[src/rtl/sdio_pkg.sv]
// Shared types and constants for the SDIO CMD53 data-phase sequencer.
// State and status encodings, R5 IO_CURRENT_STATE values, byte-mode length helper.
package sdio_pkg;

  typedef enum logic [2:0] {
    IDLE,
    WAIT_CMD,
    ISSUE,
    WAIT_BUSY,
    WAIT_END,
    GAP
  } seq_state_t;

  typedef enum logic [1:0] {
    STATUS_OK      = 2'd0,
    STATUS_CRC_ERR = 2'd1,
    STATUS_ABORTED = 2'd2,
    STATUS_TIMEOUT = 2'd3
  } seq_status_t;

  localparam logic [1:0] IO_DIS = 2'd0;
  localparam logic [1:0] IO_CMD = 2'd1;
  localparam logic [1:0] IO_TRN = 2'd2;

  localparam int BYTE_WRAP_LEN = 512;

  // A CMD53 byte count of zero encodes the full 512-byte transfer.
  function automatic logic [11:0] effective_length(input logic [8:0] count);
    return (count == 9'd0) ? 12'(BYTE_WRAP_LEN) : {3'b000, count};
  endfunction

endpackage

[src/rtl/sdio_gap_timer.sv]
// Loadable down-counter with a zero flag; counts down to zero and holds there.
// Shared by the command gap, start timeout and inter-block gap of the sequencer.
module sdio_gap_timer #(
  parameter int WIDTH = 8
) (
  input  logic             clock,
  input  logic             reset,
  input  logic             load,
  input  logic [WIDTH-1:0] load_value,
  output logic             zero
);

  logic [WIDTH-1:0] count_reg;

  always_ff @(posedge clock) begin
    if (reset) begin
      count_reg <= '0;
    end else if (load) begin
      count_reg <= load_value;
    end else if (count_reg != '0) begin
      count_reg <= count_reg - WIDTH'(1);
    end
  end

  assign zero = (count_reg == '0);

endmodule

[src/rtl/sdio_cmd53_sequencer.sv]
// CMD53 (IO_RW_EXTENDED) data-phase sequencer for function 1: waits for the R5
// response to clear, strobes the DAT engine once per block and reports the outcome.
module sdio_cmd53_sequencer
  import sdio_pkg::*;
#(
  parameter int CMD_GAP        = 6,
  parameter int BLOCK_GAP      = 2,
  parameter int START_TIMEOUT  = 15,
  parameter int MAX_BLOCK_SIZE = 512
) (
  input  logic        clock,
  input  logic        reset,
  input  logic        start,
  input  logic        start_write,
  input  logic        start_block_mode,
  input  logic [8:0]  start_count,
  input  logic [11:0] block_size,
  input  logic        card_selected,
  input  logic        send_command_in_progress,
  input  logic        data_busy,
  input  logic        data_error,
  input  logic        abort,
  output logic        write_data4_strobe,
  output logic        read_data4_strobe,
  output logic [11:0] data4_count,
  output logic        busy,
  output logic        start_reject,
  output logic        done,
  output logic [1:0]  status,
  output logic [8:0]  blocks_done,
  output logic [1:0]  io_state
);

  localparam int TIMER_W = 8;

  seq_state_t  state_reg, state_next;
  seq_status_t status_reg, finish_status;

  logic               write_dir_reg;
  logic               block_mode_reg;
  logic [8:0]         count_reg;
  logic [11:0]        data4_count_reg;
  logic [8:0]         blocks_done_reg;
  logic [8:0]         blocks_inc_value;
  logic               write_strobe_reg, read_strobe_reg;
  logic               busy_reg, done_reg, start_reject_reg;
  logic [1:0]         io_state_reg;

  logic               timer_load;
  logic [TIMER_W-1:0] timer_value;
  logic               timer_zero;

  logic [11:0]        request_length;
  logic               request_legal;
  logic               accept, reject, finish, block_inc;

  sdio_gap_timer #(
    .WIDTH (TIMER_W)
  ) u_gap_timer (
    .clock      (clock),
    .reset      (reset),
    .load       (timer_load),
    .load_value (timer_value),
    .zero       (timer_zero)
  );

  assign request_length   = start_block_mode ? block_size : effective_length(start_count);
  assign request_legal    = (block_size != 12'd0) &&
                            (block_size <= 12'(MAX_BLOCK_SIZE)) &&
                            (start_block_mode || (effective_length(start_count) <= block_size));
  assign blocks_inc_value = blocks_done_reg + 9'd1;

  always_comb begin
    state_next    = state_reg;
    timer_load    = 1'b0;
    timer_value   = '0;
    accept        = 1'b0;
    reject        = 1'b0;
    finish        = 1'b0;
    finish_status = STATUS_OK;
    block_inc     = 1'b0;

    if (start && ((state_reg != IDLE) || !request_legal)) begin
      reject = 1'b1;
    end

    // abort and data_error are meaningless while idle, so a start always wins there
    if (state_reg == IDLE) begin
      if (start && request_legal) begin
        accept      = 1'b1;
        state_next  = WAIT_CMD;
        timer_load  = 1'b1;
        timer_value = TIMER_W'(CMD_GAP);
      end
    end else if (abort) begin
      finish        = 1'b1;
      finish_status = STATUS_ABORTED;
      state_next    = IDLE;
    end else if (data_error) begin
      finish        = 1'b1;
      finish_status = STATUS_CRC_ERR;
      state_next    = IDLE;
    end else begin
      case (state_reg)
        WAIT_CMD: begin
          if (timer_zero && !send_command_in_progress) begin
            state_next  = ISSUE;
            timer_load  = 1'b1;
            timer_value = TIMER_W'(START_TIMEOUT);
          end
        end
        ISSUE: state_next = WAIT_BUSY;
        WAIT_BUSY: begin
          if (data_busy) begin
            state_next = WAIT_END;
          end else if (timer_zero) begin
            finish        = 1'b1;
            finish_status = STATUS_TIMEOUT;
            state_next    = IDLE;
          end
        end
        WAIT_END: begin
          if (!data_busy) begin
            block_inc = 1'b1;
            // count 0 in block mode never matches, so the transfer runs until stopped
            if (!block_mode_reg || ((count_reg != 9'd0) && (blocks_inc_value == count_reg))) begin
              finish     = 1'b1;
              state_next = IDLE;
            end else begin
              state_next  = GAP;
              timer_load  = 1'b1;
              timer_value = TIMER_W'(BLOCK_GAP);
            end
          end
        end
        GAP: begin
          if (timer_zero) begin
            state_next  = ISSUE;
            timer_load  = 1'b1;
            timer_value = TIMER_W'(START_TIMEOUT);
          end
        end
        default: state_next = IDLE;
      endcase
    end
  end

  always_ff @(posedge clock) begin
    if (reset) begin
      state_reg        <= IDLE;
      status_reg       <= STATUS_OK;
      write_dir_reg    <= 1'b0;
      block_mode_reg   <= 1'b0;
      count_reg        <= '0;
      data4_count_reg  <= '0;
      blocks_done_reg  <= '0;
      write_strobe_reg <= 1'b0;
      read_strobe_reg  <= 1'b0;
      busy_reg         <= 1'b0;
      done_reg         <= 1'b0;
      start_reject_reg <= 1'b0;
      io_state_reg     <= IO_DIS;
    end else begin
      state_reg        <= state_next;
      status_reg       <= finish ? finish_status : STATUS_OK;
      done_reg         <= finish;
      start_reject_reg <= reject;
      busy_reg         <= (state_next != IDLE);
      // A host write means the card receives, hence the read strobe
      read_strobe_reg  <= (state_next == ISSUE) && write_dir_reg;
      write_strobe_reg <= (state_next == ISSUE) && !write_dir_reg;

      if (state_next != IDLE) begin
        io_state_reg <= IO_TRN;
      end else if (card_selected) begin
        io_state_reg <= IO_CMD;
      end else begin
        io_state_reg <= IO_DIS;
      end

      if (accept) begin
        write_dir_reg   <= start_write;
        block_mode_reg  <= start_block_mode;
        count_reg       <= start_count;
        data4_count_reg <= request_length;
        blocks_done_reg <= '0;
      end else if (block_inc) begin
        blocks_done_reg <= blocks_inc_value;
      end
    end
  end

  assign write_data4_strobe = write_strobe_reg;
  assign read_data4_strobe  = read_strobe_reg;
  assign data4_count        = data4_count_reg;
  assign busy               = busy_reg;
  assign start_reject       = start_reject_reg;
  assign done               = done_reg;
  assign status             = status_reg;
  assign blocks_done        = blocks_done_reg;
  assign io_state           = io_state_reg;

endmodule

[config.mk]
export PLATFORM = asap7
export DESIGN_NAME = sdio_cmd53_sequencer
export DESIGN_NICKNAME = d
export VERILOG_FILES = /design/src/rtl/sdio_pkg.sv /design/src/rtl/sdio_gap_timer.sv /design/src/rtl/sdio_cmd53_sequencer.sv
export SDC_FILE = /design/constraint.sdc
export NUM_CORES = 1
export LEC_CHECK = 0
export BUFFER_PORTS_ARGS = -buffer_cell BUFx2_ASAP7_75t_R
export CAP_MARGIN = 30
export CORE_ASPECT_RATIO = 1.5
export CORE_MARGIN = 1
export CORE_UTILIZATION = 35
export CORNER = TC
export CTS_CLUSTER_SIZE = 25
export DETAILED_ROUTE_END_ITERATION = 10
export PLACE_DENSITY_LB_ADDON = 0.1
export SYNTH_ARGS = -nofsm -noshare
export SYNTH_HDL_FRONTEND = slang
export SYNTH_SLANG_ARGS = --single-unit
[constraint.sdc]
# times in ps, capacitances in fF
create_clock -name clock -period 325 [get_ports clock]
set_clock_uncertainty 20 [all_clocks]
set_input_delay 16.25 -clock clock [delete_from_list [all_inputs] [get_ports clock]]
set_output_delay 16.25 -clock clock [all_outputs]
set_load 0.5 [all_outputs]
==> results of run 1 <==
[cell usage after synthesis]
library cell | n | area share, %
AND3x1 | 20 | 4.0
AND2x2 | 20 | 4.0
OAI21x1 | 8 | 2.2
DFFHQNx1 | 51 | 34
NOR3x1 | 2 | 0.74
AOI22x1 | 2 | 0.67
XNOR2x1 | 2 | 0.81
OR2x2 | 8 | 1.6
AND4x2 | 2 | 0.54
OA211x2 | 17 | 4.6
BUFx2 | 9 | 1.5
AO221x1 | 1 | 0.34
OR3x1 | 21 | 4.2
AND2x4 | 1 | 0.34
AO32x1 | 1 | 0.27
OA21x2 | 8 | 1.9
NOR2x1 | 8 | 1.6
AO211x2 | 2 | 1.1
AND4x1 | 4 | 0.94
MAJx2 | 1 | 0.30
AO31x2 | 1 | 0.54
AO21x1 | 19 | 3.8
OAI22x1 | 5 | 1.7
AO22x1 | 9 | 2.7
INVx1 | 56 | 5.7
AOI221x1 | 1 | 0.47
NAND2x1 | 22 | 4.4
NAND3x1 | 2 | 0.74
OR5x1 | 1 | 0.27
AND3x2 | 2 | 0.47
OR4x1 | 9 | 2.1
BUFx3 | 4 | 0.81
BUFx4f | 1 | 0.27
AND5x1 | 3 | 0.81
AOI21x1 | 5 | 1.3
BUFx6f | 1 | 0.34
AOI211x1 | 1 | 0.40
XNOR2x2 | 19 | 7.0
[worst max-delay path, stage by stage (launching register included)]
cell      delay [ps]
DFFHQNx1          57
OR5x1             52
BUFx6f            23
XNOR2x2           29
AND3x1            22
OA21x2            23
AO31x2            28
OA21x2            33
AND4x2            35
OA21x2            21
[logic make-up after synthesis]
group	after synthesis
AOI/OAI and AO/OA	80
xor gates and xnor gates	21
adders and majority gates	1
buffers and inverters	71
DFF	51
and+or+nand+nor	125
[timing repair]
item,4_1_cts,5_1_grt
setup endpoints to repair,15,25
pin swaps,3,9
hold buffers,39,0
setup buffers,0,3
hold endpoints to repair,32,0
gates resized for setup,2,1
[worst paths after layout]
path,from,endpoint,slack [ps],cells after the start
min,data_error,done,3,4
max reg2reg,blocks_done[4],u_gap_timer.count_reg[0],-30,9
max,blocks_done[4],u_gap_timer.count_reg[0],-30,9
min reg2reg,write_dir_reg,write_data4_strobe,38,1
[power breakdown]
| group | leakage, nW | internal [mW] | switching, mW | total [mW] |
|---|---|---|---|---|
| registers | 11.3 | 0.205 | 0.00745 | 0.212 |
| logic | 45.2 | 0.0974 | 0.0745 | 0.172 |
| clock network | 1.11 | 0.0443 | 0.0645 | 0.109 |
[layer usage]
metal	up-vias	GRT usage (%)	wire [um]
M4	41	1.68	45
M3	109	16.4	532
M2	1871	12.4	321
M6	0	0	0
M1	1485	-	-
M5	0	2.13	37
M7	-	0	0
[placed cells by master, fill, tap and decap left out, drive strengths merged, types with 17 or more instances in the layout]
master  netlist  layout
AND2         21      21
AND3         22      22
AO21         19      19
BUF          15     164
DFFHQN       51      51
INV          56      58
NAND2        22      22
OA211        17      17
OR3          21      21
XNOR2        21      21
[metrics by stage]
stage          worst slack, ps  std cells
2_1_floorplan            -45.4        349
3_3_place_gp             -31.4        550
6_report                 -29.6        600
3_5_place_dp             -33.6        550
5_1_grt                  -38.1        600
4_1_cts                  -33.7        597
[area by class of cell]
| class | count | area, um^2 | share of cell area, % |
|---|---|---|---|
| clock buffer | 6 | 0.714 | 1.22 |
| timing repair buffer | 158 | 12.6 | 21.5 |
| inverter | 56 | 2.45 | 4.17 |
| multi-input combinational | 227 | 25.0 | 42.5 |
| clock inverter | 2 | 0.175 | 0.298 |
| sequential | 51 | 14.9 | 25.3 |
| tap | 100 | 2.92 | 4.97 |
==> qor.csv, run 1 <==
metric,value,unit
fin_crit_sh,109,%
synth-xor-area-share,7.84,%
cts_max_level,2,
final_area,58.7,um^2
hp-class,input port to register,
clockBufferDepth,2,
synth_comb_area_leader,simple AND/OR/NAND/NOR gates,
ir_worst_vdd,2.80,mV
syn_nets,380,
cellPowerDensity,8390,nW/um^2
worstMarginPinSlew,67.9,ps
end_kind,register,
viasPerCell,5.84,
crit_type,register to register,
postRouteAntennaNets,0,
fmax,2820,MHz
setup_viol,16,
path_max_fanout,8,
drv_cap,0,
final_max_slew_viol_count,0,
synth-compound-area-share,22.0,%
post-route-util,48.2,%
boundaryPins,61,
gp_congestion,0.527,
num-nets-final,530,
grt_max_degree,17,
fillers,688,
cp.required,355,ps
cts_sinks,51,
yosysUniqueCellTypes,38,
finalWorstSetupSlack,-29.6,ps
dp_hpwl,748,um
finalCriticalPeriod,355,ps
first_iter_violations,56,
total_power,0.493,mW
ys_seq_area_share,34.3,%
vias,3506,
avgSynthCellArea,0.124,um^2
die_h,15.6,um
cts_tree,done,
yosys.area_share.simple,27.0,%
drc_errors,0,
synth_fa_ha_area_share,0.303,%
grt_usage,6.83,%
die_w,11.1,um
die_area,173,um^2
dpl_cell_area,54.6,um^2
clock_latency,60,ps
wl,936,um
grt_pass1_wl,1550,um
start_util,35.6,%
grt_overflow_total,0,
io_buffer_count,60,
syn_area,43.3,um^2
ctsRootBufferMaster,BUFx4,
setup_tns,-224,ps
hold_viol,0,
rsz0062_at_grt,yes,
status,"finished, violations left",
ys_warn_count,1,
first_global_vias,3609,
numCtsBuffers,5,
synth_cells,349,
ys_ff_latch,51,
largest_register_ff_count,12,
critPathLaunchType,register,
clk_pin_slew_worst_paths,30,ps
num_rows,50,
p_leak,57.6,nW
slew_headroom,78.8,%
layout-drive-gt1-share,49.8,%
firstDrtPassIters,3,
wire_per_inst,1.56,um
synthToLayoutAreaGrowth,35.5,%
antenna_cells,0,
violations,setup timing,
cp.arrival,384,ps
core_area,122,um^2
holdWs,2.63,ps
No activity file was read; power rests on OpenSTA's default activity.
==> run 2, diff against run 1 <==
Settings changed: CORE_UTILIZATION 35 to 51, CTS_CLUSTER_DIAMETER set to 30, HOLD_SLACK_MARGIN set to 8.0.
==> run 2 against run 1 <==
  * The flow still finishes with violations (setup timing)
  * Via count is 4.6% higher
  * Non-clock buffer count grew 19
  * Final cell count is 0.17% higher
  * Routed wire length is 1.2% lower
  * Global-route usage is 2.5 points higher
==> qor.csv, run 2 (synthesis gave the netlist of run 1 again) <==
metric,value,unit,change
p_leak,59.2,nW,was 57.6 nW
regArea,14.9,um^2,unchanged
grt_pass1_wl,1540,um,was 1550 um
clock_latency,59,ps,was 60 ps
antenna_cells,0,,unchanged
drv_cap,0,,unchanged
grt_usage,9.29,%,was 6.83%
drc_errors,0,,unchanged
gp_congestion,0.566,,was 0.527
cellPowerDensity,8230,nW/um^2,was 8390 nW/um^2
firstDrtPassIters,2,,was 3
mostFrequentLayoutCells,"BUFx2, INVx1, BUFx3",,unchanged
numCtsBuffers,5,,unchanged
postRouteAntennaNets,0,,unchanged
start_util,52.5,%,was 35.6%
post-route-util,72.2,%,was 48.2%
slew_headroom,79.0,%,was 78.8%
fin_crit_sh,110,%,was 109%
finalCriticalPeriod,358,ps,was 355 ps
vias,3666,,"was 3,506"
largest_register_ff_count,12,,unchanged
clockBufferDepth,2,,unchanged
fmax,2800,MHz,was 2820 MHz
die_w,9.52,um,was 11.1 um
end_kind,register,,unchanged
finalWorstSetupSlack,-32.7,ps,was -29.6 ps
io_buffer_count,60,,unchanged
cts_sinks,51,,unchanged
hp-class,input port to register,,unchanged
die_area,127,um^2,was 173 um^2
final_area,59.5,um^2,was 58.7 um^2
fillers,451,,was 688
die_h,13.3,um,was 15.6 um
synthToLayoutAreaGrowth,37.5,%,was 35.5%
worstMarginPinSlew,67.2,ps,was 67.9 ps
dpl_cell_area,54.3,um^2,was 54.6 um^2
wl,925,um,was 936 um
first_iter_violations,62,,was 56
final_common_cell,BUFx2,,unchanged
setup_viol,15,,was 16
hold_viol,0,,unchanged
crit_type,register to register,,unchanged
num-nets-final,549,,was 530
cts_tree,done,,unchanged
num_rows,41,,was 50
cts_max_level,2,,unchanged
ctsRootBufferMaster,BUFx4,,unchanged
core_area,82.5,um^2,was 122 um^2
first_global_vias,3659,,"was 3,609"
path_max_fanout,6,,was 8
final_max_slew_viol_count,0,,unchanged
ir_worst_vdd,2.90,mV,was 2.80 mV
layout.cells.non_filler,601,,was 600
cp.arrival,386,ps,was 384 ps
grt_max_degree,17,,unchanged
multi_input_area,24.9,um^2,was 25.0 um^2
layout-drive-gt1-share,51.6,%,was 49.8%
rsz0062_at_grt,yes,,unchanged
dp_hpwl,689,um,was 748 um
violations,setup timing,,unchanged
setup_tns,-243,ps,was -224 ps
wire_per_inst,1.54,um,was 1.56 um
viasPerCell,6.10,,was 5.84
dpl.cell_count,533,,was 550
clk_pin_slew_worst_paths,30,ps,about the same
critPathLaunchType,register,,unchanged
grt_overflow_total,0,,unchanged
status,"finished, violations left",,unchanged
boundaryPins,61,,unchanged
cp.required,353,ps,was 355 ps
-- run 2: cell count changes in the layout (fill, tap and decap cells not counted), sizes merged --
cell	previous run	this run
BUF	164	183
-- run 2: what timing repair did --
action | in CTS | in global routing
hold buffers | 55 | 1
setup endpoints to repair | 17 | 24
setup buffers | 1 | 3
pin swaps | 10 | 11
gates resized for setup | 2 | 0
hold endpoints to repair | 37 | 1
-- run 2: worst paths after layout --
kind	from	end	slack, ps	cells past startpoint
worst max-delay path	blocks_done[4]	u_gap_timer.count_reg[0]	-33	8
worst min-delay path	abort	status[1]	9	5
worst max register to register	blocks_done[4]	u_gap_timer.count_reg[0]	-33	8
worst min register to register	data4_count[11]	data4_count[11]	44	2
-- run 2: layout make-up --
type,count,area share [%]
Tap cell,82,4.02
Clock inverter,2,0.318
Multi-Input combinational cell,227,41.8
Inverter,56,4.11
Clock buffer,6,1.05
Sequential cell,51,25.0
Timing Repair Buffer,177,23.8
-- run 2: per-layer routing --
metal | up-vias | wire, um | part of all wire (%) | GRT usage [%]
M3 | 145 | 525 | 57 | 21.8
M2 | 1955 | 303 | 33 | 16.6
M4 | 44 | 60 | 6.5 | 3.13
M7 | - | 0 | 0 | 0
M6 | 0 | 0 | 0 | 0
M5 | 0 | 36 | 3.9 | 3.05
M1 | 1522 | - | - | -
-- run 2: critical path: stages (launching register included) --
cell	delay, ps
DFFHQNx1	57
OR5x1	69
XNOR2x2	36
AND3x1	23
OA21x2	23
AO31x2	27
OA21x2	33
AND4x2	35
OA21x2	21
-- run 2: per-stage QoR --
stage	total power, mW	hold slack [ps]	setup slack (ps)
6_report	0.490	9.06	-32.7
2_1_floorplan	0.340	-1.18	-45.4
5_1_grt	0.504	9.17	-42.7
3_5_place_dp	0.384	18.0	-32.4
3_3_place_gp	0.383	17.9	-28.6
4_1_cts	0.490	8.16	-33.6
-- run 2: power breakdown --
part | internal [mW] | leakage [nW] | total [mW] | switching [mW]
Combinational | 0.101 | 46.9 | 0.176 | 0.0753
Clock | 0.0373 | 0.964 | 0.102 | 0.0645
Sequential | 0.205 | 11.3 | 0.213 | 0.00788
Total | 0.342 | 59.2 | 0.490 | 0.148
==> run 3, diff against run 2 <==
==> constraint.sdc (replaced) <==
# times in ps, capacitances in fF
create_clock -name clock -period 325 [get_ports clock]
set_clock_uncertainty 20 [all_clocks]
set_input_delay 0 -clock clock [delete_from_list [all_inputs] [get_ports clock]]
set_output_delay 0 -clock clock [all_outputs]
set_load 0.5 [all_outputs]
==> run 3 against run 2 <==
  * The flow still finishes with violations (setup timing)
  * Global-route usage is 0.70 points higher
  * Count of clock-buffer cells in the layout stayed put
  * Cell area is 5.1% higher
  * Final cell count is 5.8% higher
  * Core utilization is 3.7 points higher
  * Clock power is 22% higher
  * Power is 7.3% higher
  * Critical path depth stayed put
  * Via count is 5.4% higher
  * Sequential power hardly changed
  * Combinational power is 7% higher
  * Critical path type unchanged
  * Fmax is 0.18% lower
==> qor.csv, run 3 (synthesis gave the netlist of run 1 again) <==
metric,value,unit,change
final_common_cell,BUFx2,,unchanged
finalCriticalPeriod,358,ps,about the same
wl_m4,68,um,was 60 um
first_iter_violations,27,,was 62
hold_viol,0,,unchanged
drv_cap,0,,unchanged
io_buffer_count,60,,unchanged
num_rows,41,,unchanged
ctsRootBufferMaster,BUFx4,,unchanged
regArea,14.9,um^2,unchanged
cp_common_cell,OA21x2,,unchanged
die_area,127,um^2,unchanged
grt_overflow_total,0,,unchanged
postRouteAntennaNets,0,,unchanged
max_stage_delay,69,ps,about the same
final_max_slew_viol_count,0,,unchanged
vias,3863,,"was 3,666"
synthToLayoutAreaGrowth,44.5,%,was 37.5%
largest_register_ff_count,12,,unchanged
gp_congestion,0.536,,was 0.566
critPathSlowestCell,OR5x1,,unchanged
num-nets-final,584,,was 549
dpl_cell_area,53.9,um^2,was 54.3 um^2
multi_input_area,25.0,um^2,was 24.9 um^2
crit_path_start,blocks_done[3],,was blocks_done[4]
setup_viol,17,,was 15
wl_m3,577,um,was 525 um
hp-class,input port to register,,unchanged
critPathLaunchType,register,,unchanged
path_delay_family,simple AND/OR/NAND/NOR gates,,unchanged
status,"finished, violations left",,unchanged
ir_worst_vdd,3.32,mV,was 2.90 mV
slew_headroom,79.1,%,was 79.0%
die_w,9.52,um,unchanged
layout-drive-gt1-share,54.7,%,was 51.6%
firstDrtPassIters,3,,was 2
cts_max_level,2,,unchanged
grt_max_degree,17,,unchanged
cts_sinks,51,,unchanged
setup_tns,-273,ps,was -243 ps
holdWs,9.87,ps,was 9.06 ps
drc_errors,0,,unchanged
total_power,0.526,mW,was 0.490 mW
cp.arrival,386,ps,about the same
rsz0062_at_grt,yes,,unchanged
fmax,2790,MHz,was 2800 MHz
core_area,82.5,um^2,unchanged
viasPerCell,6.07,,was 6.10
grt_pass1_wl,1650,um,was 1540 um
mostFrequentLayoutCells,"BUFx2, INVx1, BUFx3",,unchanged
clockBufferDepth,2,,unchanged
die_h,13.3,um,unchanged
violations,setup timing,,unchanged
clk_pin_slew_worst_paths,29,ps,was 30 ps
r2r_start,blocks_done[3],,was blocks_done[4]
cp.required,353,ps,about the same
boundaryPins,61,,unchanged
fillers,410,,was 451
dp_hpwl,690,um,was 689 um
min_from,block_size[4],,was abort
finalWorstSetupSlack,-33.3,ps,was -32.7 ps
path_buf_inv,0,,unchanged
first_global_vias,3853,,"was 3,659"
wl,1010,um,was 925 um
wire_per_inst,1.59,um,was 1.54 um
worstMarginPinSlew,66.9,ps,was 67.2 ps
clock_latency,60,ps,was 59 ps
antenna_cells,0,,unchanged
end_kind,register,,unchanged
grt_usage,9.99,%,was 9.29%
start_util,52.5,%,unchanged
wl_m2,318,um,was 303 um
crit_type,register to register,,unchanged
cellPowerDensity,8400,nW/um^2,was 8230 nW/um^2
p_leak,63.3,nW,was 59.2 nW
path_max_fanout,6,,unchanged
final_area,62.6,um^2,was 59.5 um^2
cts_tree,done,,unchanged
post-route-util,75.9,%,was 72.2%
crit_chain,"OR5x1, XNOR2x2, AND3x1, OA21x2, AO31x2, OA21x2, AND4x2, OA21x2",,unchanged
numCtsBuffers,5,,unchanged
fin_crit_sh,110,%,about the same
==> run 3: cell types whose count changed in the layout (fill, tap and decap cells not counted), sizes merged <==
cell  previous run  this run
BUF            183       218
==> run 3: final cells by class <==
class | instances | area share (%)
clock buffers | 6 | 1.51
clock inverters | 2 | 0.233
inverters | 56 | 3.94
multi-input cells | 227 | 39.9
flip-flops and latches | 51 | 23.8
well taps | 82 | 3.82
repair buffers | 212 | 26.9
==> run 3: worst register-to-register path, stage delays in order (launching register included) <==
cell      delay [ps]
DFFHQNx1          59
OR5x1             69
XNOR2x2           37
AND3x1            23
OA21x2            23
AO31x2            28
OA21x2            33
AND4x2            36
OA21x2            21
==> run 3: final timing paths <==
kind	slack, ps	cells past startpoint	to
setup / recovery	-33	8	u_gap_timer.count_reg[0]
hold / removal	10	6	data4_count[4]
setup reg to reg	-33	8	u_gap_timer.count_reg[0]
hold reg to reg	42	1	write_data4_strobe
==> run 3: what timing repair did <==
item                       in CTS  in global routing
gates cloned                    0                  0
hold endpoints to repair       40                  1
setup buffers                   4                  4
hold buffers                   91                  1
pin swaps                      11                 17
resized for setup               0                  4
setup endpoints to repair      15                 22
==> run 3: per-stage QoR <==
step	cells	setup WS, ps
6_report	636	-33.3
5_1_grt	636	-40.9
4_1_cts	632	-34.2
3_5_place_dp	529	-34.0
3_3_place_gp	529	-30.0
2_1_floorplan	349	-45.4
==> run 3: report_power, final <==
| group | switching, mW | internal, mW | total (mW) |
|---|---|---|---|
| sequential | 0.00772 | 0.205 | 0.212 |
| combinational | 0.0807 | 0.108 | 0.189 |
| clock | 0.0632 | 0.0612 | 0.124 |
| total | 0.152 | 0.374 | 0.526 |
==> run 3: metal layers <==
metal,track usage (%),up-vias,part of all wire [%]
M1,-,1593,-
M2,17.6,2033,32
M3,24.0,181,57
M4,2.89,50,6.7
M5,3.34,4,4.3
M6,0,2,0
M7,0,-,0
